[src/rtl/mc_pkg.sv]
// Shared definitions for the multicycle control unit: opcodes, state codes
// and the datapath select encodings driven by the controller.
package mc_pkg;

    localparam int OP_W = 6;
    localparam int ST_W = 4;

    // Opcode field values (IR[31:26])
    localparam logic [5:0] OP_RTYPE = 6'b000000;
    localparam logic [5:0] OP_LW    = 6'b100011;
    localparam logic [5:0] OP_SW    = 6'b101011;
    localparam logic [5:0] OP_BEQ   = 6'b000100;
    localparam logic [5:0] OP_J     = 6'b000010;
    localparam logic [5:0] OP_ADDI  = 6'b001000;

    // Controller states; codes 12-15 are unused
    typedef enum logic [3:0] {
        S_FETCH  = 4'd0,
        S_DECODE = 4'd1,
        S_MEMADR = 4'd2,
        S_MEMRD  = 4'd3,
        S_MEMWB  = 4'd4,
        S_MEMWR  = 4'd5,
        S_EXEC   = 4'd6,
        S_ALUWB  = 4'd7,
        S_BRANCH = 4'd8,
        S_JUMP   = 4'd9,
        S_ADDIEX = 4'd10,
        S_ADDIWB = 4'd11
    } state_t;

    // ALU operand B select
    localparam logic [1:0] ASB_B      = 2'b00;
    localparam logic [1:0] ASB_FOUR   = 2'b01;
    localparam logic [1:0] ASB_IMM    = 2'b10;
    localparam logic [1:0] ASB_IMM_SH = 2'b11;

    // ALU operation class
    localparam logic [1:0] ALU_ADD   = 2'b00;
    localparam logic [1:0] ALU_SUB   = 2'b01;
    localparam logic [1:0] ALU_FUNCT = 2'b10;

    // Next-PC source select
    localparam logic [1:0] PCS_ALU    = 2'b00;
    localparam logic [1:0] PCS_ALUOUT = 2'b01;
    localparam logic [1:0] PCS_JUMP   = 2'b10;

    // True for every opcode the controller knows how to sequence
    function automatic logic is_legal_op(input logic [5:0] op);
        return (op == OP_RTYPE) || (op == OP_LW) || (op == OP_SW) ||
               (op == OP_BEQ)   || (op == OP_J)  || (op == OP_ADDI);
    endfunction

endpackage

[src/rtl/mc_ctrl_decode.sv]
// Combinational output table of the multicycle controller: maps the current
// state (plus op in DECODE and mem_ready in FETCH) onto the datapath controls.
module mc_ctrl_decode
    import mc_pkg::*;
(
    input  state_t     i_state,
    input  logic [5:0] i_op,
    input  logic       i_mem_ready,
    output logic       o_pc_write,
    output logic       o_pc_write_cond,
    output logic       o_iord,
    output logic       o_mem_read,
    output logic       o_mem_write,
    output logic       o_ir_write,
    output logic       o_mem_to_reg,
    output logic       o_reg_dst,
    output logic       o_reg_write,
    output logic       o_alu_src_a,
    output logic [1:0] o_alu_src_b,
    output logic [1:0] o_alu_op,
    output logic [1:0] o_pc_source,
    output logic       o_illegal_op
);

    // Every control defaults to 0; each state raises only what it needs
    always_comb begin
        o_pc_write      = 1'b0;
        o_pc_write_cond = 1'b0;
        o_iord          = 1'b0;
        o_mem_read      = 1'b0;
        o_mem_write     = 1'b0;
        o_ir_write      = 1'b0;
        o_mem_to_reg    = 1'b0;
        o_reg_dst       = 1'b0;
        o_reg_write     = 1'b0;
        o_alu_src_a     = 1'b0;
        o_alu_src_b     = ASB_B;
        o_alu_op        = ALU_ADD;
        o_pc_source     = PCS_ALU;
        o_illegal_op    = 1'b0;
        case (i_state)
            S_FETCH: begin
                // PC+4 and IR load only on the completing cycle so the PC
                // advances exactly once however long the fetch stalls
                o_mem_read  = 1'b1;
                o_alu_src_b = ASB_FOUR;
                o_pc_write  = i_mem_ready;
                o_ir_write  = i_mem_ready;
            end
            S_DECODE: begin
                // Precompute branch target PC + (imm << 2)
                o_alu_src_b  = ASB_IMM_SH;
                o_illegal_op = !is_legal_op(i_op);
            end
            S_MEMADR: begin
                o_alu_src_a = 1'b1;
                o_alu_src_b = ASB_IMM;
            end
            S_MEMRD: begin
                o_iord     = 1'b1;
                o_mem_read = 1'b1;
            end
            S_MEMWB: begin
                o_mem_to_reg = 1'b1;
                o_reg_write  = 1'b1;
            end
            S_MEMWR: begin
                // Held as a level for the whole wait
                o_iord      = 1'b1;
                o_mem_write = 1'b1;
            end
            S_EXEC: begin
                o_alu_src_a = 1'b1;
                o_alu_op    = ALU_FUNCT;
            end
            S_ALUWB: begin
                o_reg_dst   = 1'b1;
                o_reg_write = 1'b1;
            end
            S_BRANCH: begin
                o_alu_src_a     = 1'b1;
                o_alu_op        = ALU_SUB;
                o_pc_write_cond = 1'b1;
                o_pc_source     = PCS_ALUOUT;
            end
            S_JUMP: begin
                o_pc_write  = 1'b1;
                o_pc_source = PCS_JUMP;
            end
            S_ADDIEX: begin
                o_alu_src_a = 1'b1;
                o_alu_src_b = ASB_IMM;
            end
            S_ADDIWB: begin
                o_reg_write = 1'b1;
            end
            default: ;
        endcase
    end

endmodule

[src/rtl/mc_ctrl_fsm.sv]
// Multicycle CPU control unit: state register and next-state sequencing;
// output decode is delegated to mc_ctrl_decode.
module mc_ctrl_fsm
    import mc_pkg::*;
#(
    parameter int OP_W = 6,
    parameter int ST_W = 4
) (
    input  logic            clk,
    input  logic            rst_n,
    input  logic [OP_W-1:0] op,
    input  logic            mem_ready,
    output logic            pc_write,
    output logic            pc_write_cond,
    output logic            iord,
    output logic            mem_read,
    output logic            mem_write,
    output logic            ir_write,
    output logic            mem_to_reg,
    output logic            reg_dst,
    output logic            reg_write,
    output logic            alu_src_a,
    output logic [1:0]      alu_src_b,
    output logic [1:0]      alu_op,
    output logic [1:0]      pc_source,
    output logic            illegal_op,
    output logic [ST_W-1:0] state
);

    state_t r_state;
    state_t w_state_next;
    logic   w_pc_write;
    logic   w_ir_write;

    // Next-state sequencing; unused codes fall back to FETCH
    always_comb begin
        w_state_next = S_FETCH;
        case (r_state)
            S_FETCH:  w_state_next = mem_ready ? S_DECODE : S_FETCH;
            S_DECODE: begin
                case (op)
                    OP_LW, OP_SW: w_state_next = S_MEMADR;
                    OP_RTYPE:     w_state_next = S_EXEC;
                    OP_BEQ:       w_state_next = S_BRANCH;
                    OP_J:         w_state_next = S_JUMP;
                    OP_ADDI:      w_state_next = S_ADDIEX;
                    default:      w_state_next = S_FETCH;
                endcase
            end
            S_MEMADR: w_state_next = (op == OP_SW) ? S_MEMWR : S_MEMRD;
            S_MEMRD:  w_state_next = mem_ready ? S_MEMWB : S_MEMRD;
            S_MEMWB:  w_state_next = S_FETCH;
            S_MEMWR:  w_state_next = mem_ready ? S_FETCH : S_MEMWR;
            S_EXEC:   w_state_next = S_ALUWB;
            S_ALUWB:  w_state_next = S_FETCH;
            S_BRANCH: w_state_next = S_FETCH;
            S_JUMP:   w_state_next = S_FETCH;
            S_ADDIEX: w_state_next = S_ADDIWB;
            S_ADDIWB: w_state_next = S_FETCH;
            default:  w_state_next = S_FETCH;
        endcase
    end

    // State register; reset abandons any instruction in flight
    always_ff @(posedge clk or negedge rst_n) begin
        if (!rst_n) begin
            r_state <= S_FETCH;
        end else begin
            r_state <= w_state_next;
        end
    end

    mc_ctrl_decode u_decode (
        .i_state         (r_state),
        .i_op            (op),
        .i_mem_ready     (mem_ready),
        .o_pc_write      (w_pc_write),
        .o_pc_write_cond (pc_write_cond),
        .o_iord          (iord),
        .o_mem_read      (mem_read),
        .o_mem_write     (mem_write),
        .o_ir_write      (w_ir_write),
        .o_mem_to_reg    (mem_to_reg),
        .o_reg_dst       (reg_dst),
        .o_reg_write     (reg_write),
        .o_alu_src_a     (alu_src_a),
        .o_alu_src_b     (alu_src_b),
        .o_alu_op        (alu_op),
        .o_pc_source     (pc_source),
        .o_illegal_op    (illegal_op)
    );

    // Reset forces FETCH, whose PC/IR loads must stay quiet while held in reset
    assign pc_write = w_pc_write & rst_n;
    assign ir_write = w_ir_write & rst_n;
    assign state    = r_state;

endmodule

[config.mk]
export PLATFORM = ihp-sg13g2
export DESIGN_NAME = mc_ctrl_fsm
export DESIGN_NICKNAME = d
export VERILOG_FILES = /design/src/rtl/mc_pkg.sv /design/src/rtl/mc_ctrl_decode.sv /design/src/rtl/mc_ctrl_fsm.sv
export SDC_FILE = /design/constraint.sdc
export NUM_CORES = 1
export LEC_CHECK = 0
export BUFFER_PORTS_ARGS = -buffer_cell sg13g2_buf_2
export CORE_AREA = 25 25 88 91
export CTS_CLUSTER_DIAMETER = 80
export DETAILED_ROUTE_END_ITERATION = 8
export DIE_AREA = 0 0 113 116
export HOLD_SLACK_MARGIN = 0.15
export SKIP_LAST_GASP = 1
export SLEW_MARGIN = 15
export SYNTH_ARGS = -nofsm -noshare
export SYNTH_HDL_FRONTEND = slang
export SYNTH_SLANG_ARGS = --single-unit
[constraint.sdc]
create_clock -name clk -period 0.8 [get_ports clk]
set_clock_uncertainty 0.05 [all_clocks]
set_input_delay 0.12 -clock clk [delete_from_list [all_inputs] [get_ports clk]]
set_output_delay 0.12 -clock clk [all_outputs]
set_load 0.005 [all_outputs]
[ihp-sg13g2_excerpts/config.mk]
# From ihp-sg13g2/config.mk (excerpt)
# The design's config.mk overrides what is set with ?=.
export DONT_USE_CELLS += \
sg13g2_lgcp_1 \
sg13g2_sighold \
sg13g2_slgcp_1 \
sg13g2_dfrbp_2
export IO_PLACER_V ?= Metal2
export IO_PLACER_H ?= Metal3
export CORE_MARGIN ?= 17.5
export PLACE_DENSITY ?= 0.65
export MIN_ROUTING_LAYER    ?= Metal2
export MAX_ROUTING_LAYER    ?= Metal5
[ihp-sg13g2_excerpts/tech.lef]
# From ihp-sg13g2/lef/sg13g2_tech.lef (excerpt)
LAYER Metal1
  TYPE ROUTING ;
  DIRECTION HORIZONTAL ;
  PITCH 0.42 ;
  WIDTH 0.16 ;
END Metal1
LAYER Metal2
  TYPE ROUTING ;
  DIRECTION VERTICAL ;
  PITCH 0.48 ;
  WIDTH 0.20 ;
END Metal2
LAYER Metal3
  TYPE ROUTING ;
  DIRECTION HORIZONTAL ;
  PITCH 0.42 ;
  WIDTH 0.20 ;
END Metal3
LAYER Metal4
  TYPE ROUTING ;
  DIRECTION VERTICAL ;
  PITCH 0.48 ;
  WIDTH 0.20 ;
END Metal4
LAYER Metal5
  TYPE ROUTING ;
  DIRECTION HORIZONTAL ;
  PITCH 0.42 ;
  WIDTH 0.20 ;
END Metal5
# From ihp-sg13g2/lef/sg13g2_stdcell.lef (excerpt)
SITE CoreSite
  CLASS CORE ;
  SIZE 0.48 BY 3.78 ;
END CoreSite
[ihp-sg13g2_excerpts/setRC.tcl]
# From ihp-sg13g2/setRC.tcl (excerpt)
# Resistance in kohm and capacitance in pF, per um of wire. Final timing uses extracted values instead.
set_layer_rc -layer Metal2 -resistance 2.53519E-03 -capacitance 1.69121E-04
set_layer_rc -layer Metal3 -resistance 1.54329E-03 -capacitance 1.82832E-04
set_layer_rc -layer Metal4 -resistance 6.31424E-04 -capacitance 1.66454E-04
set_layer_rc -layer Metal5 -resistance 6.84051E-04 -capacitance 8.57431E-05
set_wire_rc -signal -resistance 2.07259E-03 -capacitance 1.73072E-04
set_wire_rc -clock -resistance 2.48603E-03 -capacitance 1.44812E-04
[ihp-sg13g2_excerpts/cells.lib]
/* Parts of the Liberty data used for synthesis and timing (excerpt, values as in the source).
   Cells: for some kinds of gate, the type with the most total area after synthesis of run 1. Some
   cells of the worst setup path after layout of run 1 are included. Delay tables are given for some
   arcs of that path, cut to the rows and columns near its slews and loads. Where several tables fit
   an arc's edges, the slowest sets its delay; tables that set no delay on this path are left out.
   The other tables are samples, cut to their first index points. Other cells, attributes and tables
   are omitted. */
/* ihp-sg13g2/lib/sg13g2_stdcell_typ_1p20V_25C.lib */
library (sg13g2_stdcell_typ_1p20V_25C) {
  delay_model : table_lookup;
  capacitive_load_unit (1,pf);
  leakage_power_unit : "1pW";
  time_unit : "1ns";
  voltage_unit : "1V";
  input_threshold_pct_fall : 50;
  input_threshold_pct_rise : 50;
  nom_temperature : 25;
  nom_voltage : 1.2;
  output_threshold_pct_fall : 50;
  output_threshold_pct_rise : 50;
  slew_lower_threshold_pct_fall : 20;
  slew_lower_threshold_pct_rise : 20;
  slew_upper_threshold_pct_fall : 80;
  slew_upper_threshold_pct_rise : 80;
  operating_conditions (sg13g2_stdcell_typ_1p20V_25C) {
    process : 1;
    temperature : 25;
    voltage : 1.2;
  }
  power_lut_template (POWER_7x7ds1) {
    variable_1 : input_transition_time;
    variable_2 : total_output_net_capacitance;
  }
  lu_table_template (TIMING_DELAY_7x7ds1) {
    variable_1 : input_net_transition;
    variable_2 : total_output_net_capacitance;
  }
  power_lut_template (passive_POWER_7x1ds1) {
    variable_1 : input_transition_time;
  }
  cell (sg13g2_a221oi_1) {
    area : 14.5152;
    pin (Y) {
      direction : "output";
      function : "!((A1*A2)+(B1*B2)+C1)";
      max_capacitance : 0.3;
      timing () {
        related_pin : "C1";
        timing_sense : negative_unate;
        timing_type : combinational;
        when : "(!A1 * !A2 * B1 * !B2)";
        cell_rise (TIMING_DELAY_7x7ds1) {
          index_1 ("0.0186, 0.0966");
          index_2 ("0.001, 0.0234");
          values ( \
            "0.0608354, 0.227885", \
            "0.0892334, 0.26018" \
          );
        }
      }
    }
    pin (A1) {
      direction : "input";
      capacitance : 0.00296655;
      rise_capacitance : 0.00294125;
      fall_capacitance : 0.00299185;
    }
    pin (A2) {
      direction : "input";
      capacitance : 0.00300247;
      rise_capacitance : 0.00305076;
      fall_capacitance : 0.00295419;
    }
    pin (B1) {
      direction : "input";
      capacitance : 0.00292453;
      rise_capacitance : 0.00291621;
      fall_capacitance : 0.00293285;
    }
    pin (B2) {
      direction : "input";
      capacitance : 0.00302059;
      rise_capacitance : 0.00308525;
      fall_capacitance : 0.00295594;
    }
    pin (C1) {
      direction : "input";
      capacitance : 0.0028559;
      rise_capacitance : 0.00293337;
      fall_capacitance : 0.00277843;
    }
  }
  cell (sg13g2_buf_2) {
    area : 9.072;
    pin (X) {
      direction : "output";
      function : "A";
      max_capacitance : 0.6;
      timing () {
        related_pin : "A";
        timing_sense : positive_unate;
        timing_type : combinational;
        cell_rise (TIMING_DELAY_7x7ds1) {
          index_1 ("0.0186, 0.0966, 0.174");
          index_2 ("0.001, 0.0468");
          values ( \
            "0.0560683, 0.126202", \
            "0.0935084, 0.164723", \
            "0.117733, 0.190429" \
          );
        }
      }
    }
    pin (A) {
      direction : "input";
      capacitance : 0.00261926;
      rise_capacitance : 0.002663;
      fall_capacitance : 0.00257552;
    }
  }
  cell (sg13g2_buf_8) {
    area : 23.5872;
    cell_leakage_power : 692.69;
    pin (X) {
      direction : "output";
      function : "A";
      max_capacitance : 2.4;
    }
    pin (A) {
      direction : "input";
      capacitance : 0.00856578;
      rise_capacitance : 0.00870885;
      fall_capacitance : 0.00842272;
    }
  }
  cell (sg13g2_dfrbpq_1) {
    area : 48.9888;
    cell_leakage_power : 510.516;
    pin (Q) {
      direction : "output";
      function : "IQ";
      max_capacitance : 0.3;
    }
    pin (CLK) {
      direction : "input";
      capacitance : 0.00276968;
      rise_capacitance : 0.00296935;
      fall_capacitance : 0.00253673;
      internal_power () {
        rise_power (passive_POWER_7x1ds1) {
          index_1 ("0.0186, 0.0966, 0.174");
          values ( \
            "0.0110468, 0.0106605, 0.0106869" \
          );
        }
      }
    }
    pin (D) {
      direction : "input";
      capacitance : 0.00141962;
      rise_capacitance : 0.00140953;
      fall_capacitance : 0.00142972;
    }
    pin (RESET_B) {
      direction : "input";
      capacitance : 0.00508666;
      rise_capacitance : 0.00509659;
      fall_capacitance : 0.00507838;
    }
    ff (IQ,IQN) {
      clear : "RESET_B'";
      clocked_on : "CLK";
      next_state : "D";
    }
  }
  cell (sg13g2_dfrbpq_2) {
    area : 50.8032;
    pin (Q) {
      direction : "output";
      function : "IQ";
      max_capacitance : 0.6;
      timing () {
        related_pin : "CLK";
        timing_sense : non_unate;
        timing_type : rising_edge;
        cell_fall (TIMING_DELAY_7x7ds1) {
          index_1 ("0.0186, 0.0966");
          index_2 ("0.001, 0.0468");
          values ( \
            "0.166796, 0.229169", \
            "0.204373, 0.266674" \
          );
        }
      }
    }
    pin (CLK) {
      direction : "input";
      capacitance : 0.00277906;
      rise_capacitance : 0.00297907;
      fall_capacitance : 0.00254571;
    }
    pin (D) {
      direction : "input";
      capacitance : 0.00142328;
      rise_capacitance : 0.00141333;
      fall_capacitance : 0.00143324;
    }
    pin (RESET_B) {
      direction : "input";
      capacitance : 0.00513072;
      rise_capacitance : 0.00514108;
      fall_capacitance : 0.00512209;
    }
    ff (IQ,IQN) {
      clear : "RESET_B'";
      clocked_on : "CLK";
      next_state : "D";
    }
  }
  cell (sg13g2_nand2b_1) {
    area : 9.072;
    cell_leakage_power : 128.618;
    pin (Y) {
      direction : "output";
      function : "!(!A_N*B)";
      max_capacitance : 0.3;
    }
    pin (A_N) {
      direction : "input";
      capacitance : 0.00224218;
      rise_capacitance : 0.0022721;
      fall_capacitance : 0.00221226;
    }
    pin (B) {
      direction : "input";
      capacitance : 0.00302537;
      rise_capacitance : 0.00314371;
      fall_capacitance : 0.00290704;
    }
  }
  cell (sg13g2_nor2_1) {
    area : 7.2576;
    cell_leakage_power : 82.9235;
    pin (Y) {
      direction : "output";
      function : "!(A+B)";
      max_capacitance : 0.3;
      internal_power () {
        related_pin : "B";
        rise_power (POWER_7x7ds1) {
          index_1 ("0.0186, 0.0966, 0.174");
          index_2 ("0.001, 0.0234");
          values ( \
            "0.00214703, 0.00254861", \
            "0.00206685, 0.00230515", \
            "0.00221496, 0.00228389" \
          );
        }
      }
    }
    pin (A) {
      direction : "input";
      capacitance : 0.00304068;
      rise_capacitance : 0.00301218;
      fall_capacitance : 0.00306918;
    }
    pin (B) {
      direction : "input";
      capacitance : 0.00291906;
      rise_capacitance : 0.00299277;
      fall_capacitance : 0.00284534;
    }
  }
  cell (sg13g2_o21ai_1) {
    area : 9.072;
    cell_leakage_power : 126.64;
    pin (Y) {
      direction : "output";
      function : "!((A1+A2)*B1)";
      max_capacitance : 0.3;
    }
    pin (A1) {
      direction : "input";
      capacitance : 0.00337155;
      rise_capacitance : 0.00346418;
      fall_capacitance : 0.00327892;
    }
    pin (A2) {
      direction : "input";
      capacitance : 0.0033406;
      rise_capacitance : 0.00352754;
      fall_capacitance : 0.00315366;
    }
    pin (B1) {
      direction : "input";
      capacitance : 0.00320963;
      rise_capacitance : 0.00329962;
      fall_capacitance : 0.00311964;
    }
  }
  cell (sg13g2_or2_1) {
    area : 9.072;
    pin (X) {
      direction : "output";
      function : "(A+B)";
      max_capacitance : 0.3;
      timing () {
        related_pin : "B";
        timing_sense : positive_unate;
        timing_type : combinational;
        cell_fall (TIMING_DELAY_7x7ds1) {
          index_1 ("0.0186, 0.0966, 0.174");
          index_2 ("0.001, 0.0234");
          values ( \
            "0.0860163, 0.150795", \
            "0.117977, 0.183621", \
            "0.140645, 0.207804" \
          );
        }
      }
    }
    pin (A) {
      direction : "input";
      capacitance : 0.00246875;
      rise_capacitance : 0.0024593;
      fall_capacitance : 0.00247819;
    }
    pin (B) {
      direction : "input";
      capacitance : 0.00229712;
      rise_capacitance : 0.00234896;
      fall_capacitance : 0.00224527;
    }
  }
  cell (sg13g2_or2_2) {
    area : 10.8864;
    pin (X) {
      direction : "output";
      function : "(A+B)";
      max_capacitance : 0.6;
      timing () {
        related_pin : "A";
        timing_sense : positive_unate;
        timing_type : combinational;
        cell_fall (TIMING_DELAY_7x7ds1) {
          index_1 ("0.0186, 0.0966");
          index_2 ("0.001, 0.0468, 0.078");
          values ( \
            "0.120569, 0.199018, 0.236608", \
            "0.151225, 0.230196, 0.268125" \
          );
        }
      }
    }
    pin (A) {
      direction : "input";
      capacitance : 0.00245609;
      rise_capacitance : 0.00244437;
      fall_capacitance : 0.00246782;
    }
    pin (B) {
      direction : "input";
      capacitance : 0.00228363;
      rise_capacitance : 0.00233603;
      fall_capacitance : 0.00223122;
    }
  }
}
Yosys cells after proc, flatten, opt, wreduce, memory -nomap -nowiden
Index checks and enable logic that the tools add are counted.
{ "word_totals": {"wordCells": 53, "output_inout_bits": 21, "in_bits": 9, "register_bits": 4} }
{ "op_classes": {"muxes": 20, "reduce_logical": 14, "n_eq_ne": 16, "bitwise_logic": 2} }
{ "op_table": {"columns": ["op", "count"], "rows": [
  ["case mux 4 bit (7 select lines)", 1],
  ["case mux 4 bit (5 select lines)", 1],
  ["equality test 4 x 3 -> 1 bit, second input constant", 4],
  ["equality test 4 bit, second input constant", 4],
  ["equality test 6 bit, second input constant", 2],
  ["2-to-1 mux 1 bit", 11],
  ["2-to-1 mux 3 bit", 3],
  ["equality test 4 x 2 -> 1 bit, second input constant", 2],
  ["case mux 2 bit (2 select lines)", 2],
  ["OR reduction 2 bit", 4],
  ["equality test 6 x 2 -> 1 bit, second input constant", 1],
  ["equality test 6 x 3 -> 1 bit, second input constant", 1],
  ["equality test 6 x 4 -> 1 bit, second input constant", 1],
  ["zero test 6 bit", 1],
  ["case mux 2 bit (3 select lines)", 1],
  ["logical OR 1 bit", 5],
  ["equality test 4 x 1 -> 1 bit, second input constant", 1],
  ["zero test 4 bit", 1],
  ["OR reduction 4 bit", 1],
  ["OR reduction 3 bit", 1],
  ["AND 1 bit", 2],
  ["case mux 1 bit (2 select lines)", 1],
  ["zero test 1 bit", 1]
]} }

Longest topological paths before layout
Gate-level depths: netlist of run 1.
{ "logic_depth": {"depth_word": 8, "ltp_mapped": 5, "ltp_nobuf": 4} }

Modules after synthesis
From an unflattened synthesis of run 1, not the netlist that was laid out.
{ "hier_totals": {"hier_cells": 88, "area_unflattened_um2": 1001.5} }
{ "modules_own_cells": {"columns": ["mod", "cells_each", "instances", "area_per_inst_um2"], "rows": [
  ["mc_ctrl_fsm", 49, 1, 642.2],
  ["mc_ctrl_decode", 39, 1, 359.3]
]} }

Worst setup path before layout of run 1
Ideal clock, no wire load.
{ "synth_path": {"path_kind": "reg-to-output", "startpoint": "register r_state[2], in the netlist state[2]", "endpoint": "output alu_op[0]", "setup_slack_ns": -0.077, "t_arrival_ns": 0.707, "stages_incl_launch_ff": 5, "cell_sequence": "dfrbpq_1 > buf_8 > nand2b_1 > nor3_1 > buf_1"} }
{ "synth_via": {"elab_chain_len": 2, "word_cells_on_any_way": 3, "cone_classes": "eq/ne: 2; mux: 1"} }
{ "synth_lines": {"columns": ["item", "line", "text"], "rows": [
  ["from (decl)", "mc_ctrl_fsm.sv:30", "state_t r_state;"],
  ["from (signal assigned)", "mc_ctrl_fsm.sv:69", "r_state <= w_state_next;"],
  ["equality test 4 bit / equality test 4 x 3 -> 1 bit (equally long branches)", "mc_ctrl_decode.sv:41", "case (i_state)"],
  ["case mux 2 bit (2 select lines) (*)", "mc_ctrl_decode.sv:41", null],
  ["to (decl)", "mc_ctrl_fsm.sv:24", "output logic [1:0] alu_op,"]
]} }
Every way passes the cells marked *; elsewhere a longest branch is shown, timed or not.

Worst setup path in the final report of run 1
{ "layout_path": {"startpoint": "register r_state[2], in the netlist state[2]", "endpoint": "output illegal_op"} }
{ "layout_via": {"elab_chain_len": 2} }
{ "layout_lines": {"columns": ["item", "line", "text"], "rows": [
  ["equality test 4 x 1 -> 1 bit", "mc_ctrl_decode.sv:41", null],
  ["2-to-1 mux 1 bit", "mc_ctrl_decode.sv:41", null],
  ["to (decl)", "mc_ctrl_fsm.sv:26", "output logic illegal_op,"]
]} }
Every way passes these cells.

The excerpt's cells in the synthesized netlist of run 1
{ "synth_cell_usage": {"columns": ["lib_cell", "count", "total_area_um2"], "rows": [
  ["dfrbpq_1", 4, 196.0],
  ["nor2_1", 13, 94.3],
  ["o21ai_1", 8, 72.6],
  ["buf_8", 3, 70.8],
  ["nand2b_1", 6, 54.4],
  ["or2_1", 5, 45.4],
  ["a221oi_1", 1, 14.5],
  ["or2_2", 1, 10.9],
  ["buf_2", 1, 9.1],
  ["types not in the excerpt (16)", 42, 437.2],
  ["total", 84, 1005.1]
]} }

Cell delays on the worst setup path of the routed design of run 1
Loads are pin plus wire capacitance. Wire resistance can move a delay away from a plain table lookup.
{ "layout_launch": {"path_kind": "reg-to-output", "launch_clk_at_ns": 0.1362} }
{ "layout_arcs": {"columns": ["lib_cell", "arc", "edge_in_out", "wire_delay_in_ns", "input_slew_ns", "load_cap_pF", "cell_delay_ns", "out_arrival_ns"], "rows": [
  ["dfrbpq_2", "CLK->Q", "rise->fall", 0.0000, 0.0293, 0.0316, 0.2133, 0.3495],
  ["or2_2", "A->X", "fall->fall", 0.0004, 0.0608, 0.0163, 0.1634, 0.5133],
  ["or2_1", "B->X", "fall->fall", 0.0002, 0.0512, 0.0046, 0.1099, 0.6234],
  ["a221oi_1", "C1->Y", "fall->rise", 0.0000, 0.0323, 0.0038, 0.0870, 0.7104],
  ["buf_2", "A->X", "rise->rise", 0.0000, 0.1174, 0.0081, 0.1111, 0.8216]
]} }
{ "layout_path_end": {"t_arrival_ns": 0.8217, "required_time_ns": 0.6300, "setup_slack_ns": -0.1917} }

==> results of run 1 <==
==> layout make-up <==
class,count,area (µm²),share of cell area
clock buffer,4,34.5,0.0179
inverter,4,23.6,0.0123
multi-input combinational,70,784,0.408
sequential,4,203,0.106
timing repair buffer,85,878,0.457
==> metrics by stage <==
stage	hold WS (ns)	util
after floorplan	0.167	-
after global placement	0.297	0.364
after detailed placement	0.298	0.364
after CTS	0.206	0.451
after global routing	0.203	0.480
final	0.208	0.480
==> tightest hold or removal path, cell delays in order <==
cell	delay, ns
buf_2	0.08
nor4_2	0.05
nand2_1	0.04
nand3_1	0.07
==> synthesized netlist by cell type <==
cell,n
nor3_1,7
a22oi_1,2
o21ai_1,8
dfrbpq_1,4
a221oi_1,1
nand2b_2,2
and3_1,1
nand2b_1,6
a21oi_1,5
buf_2,1
nor4_2,3
and2_1,1
or2_1,5
nand3b_1,1
xnor2_1,2
buf_8,3
nor2_1,13
nand3_1,5
nand4_1,1
buf_1,2
nor4_1,1
nor3_2,1
or2_2,1
nand2_1,4
inv_1,4
==> report_power, final <==
group	switching [mW]	internal, mW
clock	0.0605	0.0873
combinational	0.614	0.875
sequential	0.0600	0.367
total	0.735	1.33
==> cell families after synthesis <==
group	after synthesis
AND/OR/NAND/NOR	52
AO/OA/AOI/OAI	16
buffers and inverters	10
flip-flops	4
XOR/XNOR	2
==> final timing paths <==
check | slack [ns] | from | cells past startpoint | to
worst max-delay path | -0.19 | state[2] | 4 | illegal_op
worst min-delay path | 0.21 | op[4] | 4 | state[1]
worst max register to register | -0.15 | state[1] | 6 | state[2]
worst min register to register | 0.40 | state[3] | 2 | state[2]
max in group asynchronous | 0.15 | rst_n | 2 | state[3]
min in group asynchronous | 0.53 | rst_n | 2 | state[2]
==> routing by layer <==
| layer | vias up | GRT usage | part of all wire |
|---|---|---|---|
| Metal2 | 378 | 0.107 | 0.56 |
| Metal1 | 460 | - | - |
| Metal4 | 0 | 0 | 0.042 |
| Metal5 | - | 0 | 0 |
| Metal3 | 29 | 0.0552 | 0.39 |
==> what timing repair did <==
item / 4_1_cts / 5_1_grt
hold buffers: 2 / 0
pin swaps: 10 / 10
gates resized for setup: 21 / 22
hold endpoints to repair: 2 / 0
setup buffers: 19 / 4
setup endpoints to repair: 21 / 21
gates cloned: 0 / 0
==> Implementation_results.wiki, run 1 <==
{| class="wikitable"
! Metric !! Value
|-
| Run status || finished, violations left
|-
| Violated checks || setup timing
|-
| Core Region || 4010 µm²
|-
| Antenna violations before repair || 0
|-
| Final count of pins violating max slew || 0
|-
| Metal4 Wirelength || 151 µm
|-
| Master cell of the clock root buffer || buf_2
|-
| Number of hold violations in the final report || 0
|-
| Later-pin clock latency in the skew report || 0.15 ns
|-
| Flip-flop and latch count after synthesis || 4
|-
| Startpoint Class || flip-flop
|-
| Routed length per instance || 21.8 µm
|-
| Clock-pin slew of the registers on the worst-case setup and hold paths || 0.04 ns
|-
| Category of cells accounting for the largest share of critical-path delay || simple AND/OR/NAND/NOR gates
|-
| Count of input and output buffers || 29
|-
| Final Net Count || 177
|-
| Post-synthesis simple-gate area fraction || 0.507
|-
| Sequential-to-total area share from yosys stat || 0.195
|-
| Worst-case clock buffer depth || 2
|-
| Post-Syn Area || 1010 µm²
|-
| Most common cell after layout, fill and taps aside || buf_2
|-
| Dominant combinational cell family by area after synthesis || simple AND/OR/NAND/NOR gates
|-
| TritonCTS clock tree || built
|-
| Actual slew at the worst max-slew pin || 0.146 ns
|-
| Final WS setup || -0.192 ns
|-
| Final worst path period share || 1.24
|-
| Area fraction in compound gates after synthesis || 0.153
|-
| Number of max-fanout violations in the final report || 0
|-
| CTS Buf Count || 3
|-
| Post-route total power || 2.06 mW
|-
| Global-route wire length before repair || 5.67 mm
|-
| Fraction of final layout cells with drive strength greater than 1 || 0.491
|-
| Cell at the slowest stage of the critical path || dfrbpq_2
|-
| Warnings, synthesis || 1
|-
| Count of max-cap constraint violations || 0
|-
| Commonest cells after routing, fill and taps aside || buf_2, buf_1, buf_8
|-
| Maximum clock rate || 1010 MHz
|-
| H-tree depth reported by CTS || 1
|-
| Vias || 867
|-
| CP cell instances || or2_2, or2_1, a221oi_1, buf_2
|-
| Aggregate routed wire length || 3.63 mm
|-
| Tap cell instance count || 0
|-
| Total routed wire length on the Metal2 layer || 2.05 mm
|-
| Max reg flops || 4
|-
| Via count normalized by instance count || 5.19
|-
| Largest driver fanout on the critical path || 5
|-
| Post-route minimum period || 0.992 ns
|-
| DP Wirelength || 2.60 mm
|-
| Buf/Inv on CP || 1
|-
| DRC violations left || 0
|-
| Worst EP required || 0.63 ns
|-
| Worst hold path class || in -> reg
|-
| Share of the synthesized area in the top cell type || 0.195
|-
| Post-Synthesis Cells || 84
|-
| Post-synthesis net count || 93
|-
| Pin count of the biggest net entering global routing || 8
|-
| Share of cell area taken by muxes after synthesis || 0
|-
| Number of global-route vias before repair || 872
|-
| Cell types with the largest area share after synthesis || dfrbpq_1, nor2_1, o21ai_1, buf_8, nor4_2
|-
| PwrDens || 1070 nW/µm²
|-
| Worst vdd rail ir drop || 9.51 mV
|-
| Number of unique standard cell types used by synthesis || 25
|-
| Final cell count without fillers || 167
|-
| Number of antenna-violating nets in the routed design || 0
|-
| Antenna cells || 0
|-
| Remaining Overflow, GRT || 0
|-
| Initial drt markers || 96
|-
| Final number of setup-violating endpoints || 21
|-
| Max incr delay on CP || 0.21 ns
|-
| Worst setup slack after placement || -0.0782 ns
|-
| Global router's overall resource usage || 0.0393
|-
| RSZ-0062 raised after global routing || yes
|-
| Iteration count of the initial detailed-routing pass || 4
|-
| Std-Cell Rows || 17
|-
| Max-slew headroom || 0.942
|-
| Height of the die || 116 µm
|-
| Count of clock tree sinks || 4
|-
| Mean instance size in the synthesized netlist || 12.0 µm²
|-
| Number of inserted filler cells in the final layout || 257
|-
| Type of the worst setup path || reg -> out
|-
| Placed insts || 140
|-
| Die boundary width || 113 µm
|-
| Post-DP Area || 1460 µm²
|-
| Cell accounting for the most synthesized area || dfrbpq_1
|-
| Area grow syn2layout || 91.3%
|-
| Detailed-routed wire length on Metal3 || 1.43 mm
|-
| Total negative setup slack || -2.86 ns
|-
| Leak || 145 nW
|-
| Data arrival time of the worst path || 0.82 ns
|-
| # IOs || 30
|-
| Cell area after layout || 1920 µm²
|-
| Category of the worst setup path capture point || primary output
|-
| Total Die Area || 13100 µm²
|-
| GPL Wtd Cong || 0.540
|-
| XOR/XNOR Fraction of Synth Area || 0.0289
|-
| Effective utilization at floorplan || 0.251
|}
(Power assumes the default switching activity.)
==> run 2, diff against run 1 <==
Settings changed: ABC_AREA from default to 1.
==> run 2 against run 1 <==
Compared with the run above:
- the flow still finishes with violations (setup timing)
- power fell by 34%
- first-iteration DRC count down 26%
- final area shrank 17%
- core utilization shrank 7.9 points
- area after synthesis decreased by 13%
- non-clock buffer count is 14 lower
- critical path depth up 2
- die area stayed put
- flip-flop and latch count unchanged
- clock-buffer cell count did not move
- sequential share of layout area rose by 2.1 points
- worst setup slack got worse by 0.018 ns
- critical endpoint is now pc_write
==> Implementation_results.wiki, run 2 <==
{| class="wikitable"
! Metric !! Value
|-
| PwrDens || 846 nW/µm²
|-
| Category of the worst setup path capture point || primary output
|-
| Leak || 155 nW
|-
| Final cell count without fillers || 164
|-
| Pin count of the biggest net entering global routing || 6
|-
| RSZ-0062 raised after global routing || yes
|-
| Type of the worst setup path || reg -> out
|-
| Core Region || 4010 µm²
|-
| Initial drt markers || 71
|-
| Post-Syn Area || 875 µm²
|-
| Tap cell instance count || 0
|-
| # IOs || 30
|-
| Std-Cell Rows || 17
|-
| Antenna cells || 0
|-
| DRC violations left || 0
|-
| Area of the multi-input gates || 655 µm²
|-
| Largest driver fanout on the critical path || 3
|-
| Count of input and output buffers || 29
|-
| Actual slew at the worst max-slew pin || 0.164 ns
|-
| Clock-pin slew of the registers on the worst-case setup and hold paths || 0.04 ns
|-
| Worst vdd rail ir drop || 14.1 mV
|-
| Final WS setup || -0.210 ns
|-
| Total Die Area || 13100 µm²
|-
| Post-synthesis net count || 100
|-
| Cell at the slowest stage of the critical path || dfrbpq_2
|-
| Worst Hold Depth || 5
|-
| GPL Wtd Cong || 0.512
|-
| Commonest cells after routing, fill and taps aside || buf_2, buf_1, nand2_1
|-
| CTS Buf Count || 3
|-
| Global-route wire length before repair || 4.82 mm
|-
| Data arrival time of the worst path || 0.84 ns
|-
| Antenna violations before repair || 0
|-
| Remaining Overflow, GRT || 0
|-
| Final count of pins violating max slew || 0
|-
| Sequential-to-total area share from yosys stat || 0.224
|-
| Flip-flop and latch count after synthesis || 4
|-
| List of most frequent post-synthesis cells || nand2_1, nor2_1, inv_1
|-
| Number of max-fanout violations in the final report || 0
|-
| Final worst path period share || 1.26
|-
| Fraction of final layout cells with drive strength greater than 1 || 0.457
|-
| Worst EP required || 0.63 ns
|-
| Most common cell after layout, fill and taps aside || buf_2
|-
| Via count normalized by instance count || 4.65
|-
| Mean instance size in the synthesized netlist || 9.61 µm²
|-
| Cell accounting for the most synthesized area || dfrbpq_1
|-
| DP Wirelength || 2.44 mm
|-
| Warnings, synthesis || 1
|-
| Violated checks || setup timing
|-
| Post-route minimum period || 1.01 ns
|-
| Global route hottest layer || Metal2
|-
| Metal4 Use GR || 0
|-
| Number of inserted filler cells in the final layout || 291
|-
| Area grow syn2layout || 83.6%
|-
| Prevailing post-synth register cell || dfrbpq_1
|-
| Later-pin clock latency in the skew report || 0.14 ns
|-
| TritonCTS clock tree || built
|-
| Global router's overall resource usage || 0.0330
|-
| Iteration count of the initial detailed-routing pass || 6
|-
| Share of the synthesized area in the top cell type || 0.224
|-
| Number of global-route vias before repair || 751
|-
| Run status || finished, violations left
|-
| R2r worst-path depth || 8
|-
| Maximum clock rate || 990 MHz
|-
| Master cell of the clock root buffer || buf_2
|-
| Startpoint Class || flip-flop
|-
| Area of all sequential standard cells || 203 µm²
|-
| Die boundary width || 113 µm
|-
| Max-slew headroom || 0.935
|-
| Max reg flops || 4
|-
| Effective utilization at floorplan || 0.218
|-
| CP cell instances || nor2_2, inv_2, nor2_2, nand3_1, a21oi_1, buf_2
|-
| Post-Synthesis Cells || 91
|-
| Aggregate routed wire length || 3.17 mm
|-
| Vias || 763
|-
| Worst hold path class || in -> reg
|-
| Number of unique standard cell types used by synthesis || 17
|-
| Worst-case clock buffer depth || 2
|-
| Cell types with the largest area share after synthesis || dfrbpq_1, nand2_1, nor2_1, inv_1, nand3_1
|-
| Placed insts || 145
|-
| Height of the die || 116 µm
|-
| Max incr delay on CP || 0.20 ns
|-
| Most frequently used cell type in the post-synthesis netlist || nand2_1
|-
| GR Metal3 Demand/Resource || 0.0479
|-
| Final Net Count || 174
|-
| Number of hold violations in the final report || 0
|-
| Cell repeated most along the worst path || nor2_2
|-
| Count of max-cap constraint violations || 0
|-
| Routed length per instance || 19.3 µm
|-
| Number of antenna-violating nets in the routed design || 0
|-
| Fraction of Metal2 tracks used by global routing || 0.0883
|-
| Final number of setup-violating endpoints || 20
|-
| H-tree depth reported by CTS || 1
|-
| Final Util || 0.400
|-
| Count of clock tree sinks || 4
|}
[run 2: power breakdown]
| part | switching (mW) | internal (mW) | total (mW) |
|---|---|---|---|
| Combinational | 0.401 | 0.434 | 0.835 |
| Clock | 0.0553 | 0.0872 | 0.143 |
| Sequential | 0.0351 | 0.346 | 0.381 |
| Total | 0.491 | 0.867 | 1.36 |
[run 2: kinds of logic (layout without fill, tap and decap cells)]
group / after synthesis / after routing / share of synthesized area
and+or+nand+nor: 63 / 63 / 0.579
DFF: 4 / 4 / 0.224
xor gates and xnor gates: 1 / 1 / 0.0166
AOI/OAI and AO/OA: 5 / 5 / 0.0602
buffers and inverters: 18 / 91 / 0.120
[run 2: layout make-up]
cell class                      count  area share
Multi-Input combinational cell     69       0.408
Sequential cell                     4       0.127
Clock buffer                        4      0.0215
Timing Repair Buffer               71       0.381
Inverter                           16      0.0633
[run 2: critical path: cells and delay by family (launching register included)]
kind	cells	cell delay (ns)
AOI/OAI and AO/OA	1	0.09
buffers and inverters	2	0.14
DFF	1	0.20
and+or+nand+nor	3	0.27
[run 2: path summary, 6_finish.rpt]
kind	from	endpoint	slack [ns]
setup / recovery	state[3]	pc_write	-0.21
hold reg to reg	state[3]	state[3]	0.43
hold / removal	mem_ready	state[2]	0.22
min in group asynchronous	rst_n	state[2]	0.56
setup reg to reg	state[3]	state[0]	-0.15
max in group asynchronous	rst_n	state[1]	0.11
[run 2: per-layer routing]
layer	vias up	wire length [µm]	share of wire
Metal1	424	-	-
Metal2	325	1820	0.57
Metal3	14	1320	0.42
Metal4	0	31	0.0098
Metal5	-	0	0
[run 2: repair_timing]
action,in CTS,in global routing
setup buffers,16,7
hold buffers,1,0
endpoints found under the setup margin,20,23
pin swaps,9,9
gates resized for setup,17,20
hold endpoints to repair,4,0
cloned,0,0
[run 2: per-stage QoR]
step | hold slack, ns | cell area [µm²] | setup TNS (ns) | total power [mW] | setup WS [ns]
2_1_floorplan | 0.167 | 878 | 0 | 0.646 | 0.0131
4_1_cts | 0.224 | 1540 | -3.07 | 1.27 | -0.217
3_5_place_dp | 0.289 | 1330 | -0.787 | 1.02 | -0.0688
5_1_grt | 0.263 | 1610 | -4.66 | 1.47 | -0.282
3_3_place_gp | 0.291 | 1330 | -0.343 | 1.01 | -0.0406
6_report | 0.224 | 1610 | -3.28 | 1.36 | -0.210
==> run 3, diff against run 2 <==
Settings changed: PLACE_DENSITY_LB_ADDON from default to 0.1.
==> run 3 against run 2 <==
Compared with the run above:
- the flow still finishes with violations (setup timing)
- maximum frequency is 4.9% lower
- largest power group unchanged
- critical endpoint is now mem_read
- die area stayed put
- first-iteration DRC count is 55% lower
- worst setup slack worse by 0.052 ns
- core utilization is 3.6 points higher
==> Implementation_results.wiki, run 3 (same netlist as run 2, synthesis figures left out) <==
{| class="wikitable"
! Metric !! Value
|-
| Run status || finished, violations left
|-
| Violated checks || setup timing
|-
| Category of the worst setup path capture point || primary output
|-
| Max-slew headroom || 0.937
|-
| Std-Cell Rows || 17
|-
| Total Die Area || 13100 µm²
|-
| Clock power frac || 0.091
|-
| Count of clock tree sinks || 4
|-
| R2r worst-path depth || 9
|-
| Int Pwr || 0.983 mW
|-
| Post-route minimum period || 1.06 ns
|-
| Antenna cells || 0
|-
| Effective utilization at floorplan || 0.218
|-
| Final number of setup-violating endpoints || 22
|-
| Worst EP required || 0.63 ns
|-
| Largest driver fanout on the critical path || 3
|-
| Master cell of the clock root buffer || buf_2
|-
| Final count of pins violating max slew || 0
|-
| CTS Buf Count || 3
|-
| Data arrival time of the worst path || 0.89 ns
|-
| Later-pin clock latency in the skew report || 0.14 ns
|-
| Startpoint of the worst-slack reg-to-reg timing path || state[3]
|-
| Most common cell after layout, fill and taps aside || buf_1
|-
| Worst hold path class || in -> reg
|-
| Net load switching power || 0.522 mW
|-
| Final worst path period share || 1.33
|-
| Cell area after layout || 1750 µm²
|-
| Antenna violations before repair || 0
|-
| Number of global-route vias before repair || 820
|-
| Number of hold violations in the final report || 0
|-
| Final WS setup || -0.262 ns
|-
| TritonCTS clock tree || built
|-
| PwrDens || 860 nW/µm²
|-
| Count of max-cap constraint violations || 0
|-
| Number of max-fanout violations in the final report || 0
|-
| Number of inserted filler cells in the final layout || 300
|-
| DRC violations left || 0
|-
| Worst vdd rail ir drop || 8.30 mV
|-
| H-tree depth reported by CTS || 1
|-
| Routed length per instance || 17.7 µm
|-
| FF-to-FF End || state[2]
|-
| Max reg flops || 4
|-
| Vias || 807
|-
| Launching instance or port of the critical path || state[3]
|-
| Relative contribution of sequential cells to total power || 0.256
|-
| GPL Wtd Cong || 0.533
|-
| Total negative setup slack || -3.63 ns
|-
| Worst setup slack after placement || -0.117 ns
|-
| Startpoint Class || flip-flop
|-
| Post-DP Area || 1360 µm²
|-
| Initial drt markers || 32
|-
| Global-route wire length before repair || 4.95 mm
|-
| Max incr delay on CP || 0.19 ns
|-
| Die boundary width || 113 µm
|-
| Maximum clock rate || 941 MHz
|-
| Proportion of power drawn by combinational gates || 0.652
|-
| Actual slew at the worst max-slew pin || 0.157 ns
|-
| Type of the worst setup path || reg -> out
|-
| DP Wirelength || 2.52 mm
|-
| Area of all sequential standard cells || 203 µm²
|-
| Clock-pin slew of the registers on the worst-case setup and hold paths || 0.03 ns
|-
| Final Net Count || 190
|-
| Area grow syn2layout || 100%
|-
| Iteration count of the initial detailed-routing pass || 4
|-
| Via count normalized by instance count || 4.48
|-
| CP cell instances || nor2_2, inv_2, buf_1, buf_2, buf_1, nor2_2, a21o_1, buf_2
|-
| Switching share of total power || 0.347
|-
| RSZ-0062 raised after global routing || yes
|-
| Remaining Overflow, GRT || 0
|-
| Crit path to || mem_read
|-
| R2R Setup Slk || -0.16 ns
|-
| Number of antenna-violating nets in the routed design || 0
|-
| Area of the multi-input gates || 651 µm²
|-
| Core Region || 4010 µm²
|-
| # IOs || 30
|-
| Cell at the slowest stage of the critical path || dfrbpq_2
|-
| Height of the die || 116 µm
|-
| Fraction of final layout cells with drive strength greater than 1 || 0.444
|-
| Commonest cells after routing, fill and taps aside || buf_1, buf_2, nand2_1
|-
| Worst-case clock buffer depth || 2
|-
| Global router's overall resource usage || 0.0337
|-
| Leak || 144 nW
|-
| Pin count of the biggest net entering global routing || 6
|-
| Worst Hold Depth || 4
|-
| Aggregate routed wire length || 3.18 mm
|-
| Count of input and output buffers || 29
|-
| Tap cell instance count || 0
|}
## run 3: changes by cell type in the layout (fill, tap and decap cells not counted)
cell     change
buf_1       +13
buf_2        +1
buf_8        +2
inv_1        -3
inv_2        +5
inv_4        -2
nand2_1      -2
nand2_2      +2
nor2_1       +3
nor2_2       -3
## run 3: power by group through the flow
stage                     clock network (mW)  registers, mW  logic [mW]
after global routing                   0.155          0.391        1.09
after floorplan                            0          0.389       0.258
after detailed placement                   0          0.391       0.644
after CTS                              0.138          0.385       0.815
final                                  0.138          0.386       0.982
after global placement                     0          0.393       0.639
## run 3: stage by stage
stage	cells	power (mW)	hold WS [ns]	utilization
2_1_floorplan	91	0.646	0.167	-
3_3_place_gp	150	1.03	0.281	0.339
3_5_place_dp	150	1.04	0.285	0.339
4_1_cts	173	1.34	0.224	0.406
5_1_grt	180	1.64	0.247	0.437
6_report	180	1.51	0.229	0.437
## run 3: how the worst min path moves through the flow
stage          slack [ns]       from        to
6_report             0.23      op[3]  state[1]
5_1_grt              0.25  mem_ready  state[2]
4_1_cts              0.22      op[3]  state[1]
3_5_place_dp         0.29      rst_n  state[3]
3_3_place_gp         0.28      rst_n  state[3]
2_1_floorplan        0.17      rst_n  state[2]
## run 3: metal layers
metal,GRT usage,routed length [µm],part of all wire,vias up
Metal2,0.0893,1780,0.56,331
Metal5,0,0,0,-
Metal3,0.0496,1340,0.42,19
Metal4,0,56,0.018,0
Metal1,-,-,-,457
## run 3: area by class of cell
type                            instances  area share
Timing Repair Buffer                   87       0.435
Multi-Input combinational cell         69       0.372
Sequential cell                         4       0.116
Inverter                               16      0.0570
Clock buffer                            4      0.0197
## run 3: what timing repair did
| action | in CTS | in global routing |
|---|---|---|
| pin swaps | 13 | 10 |
| hold buffers | 1 | 0 |
| hold endpoints to repair | 4 | 0 |
| gates resized for setup | 27 | 16 |
| endpoints found under the setup margin | 21 | 25 |
| setup buffers | 23 | 8 |
## run 3: worst max-delay path, delay by kind of cell, from the launching register on
kind	cells	cell delay (ns)
buf+inv	5	0.32
flops	1	0.19
simple gates	2	0.16
compound gates	1	0.08
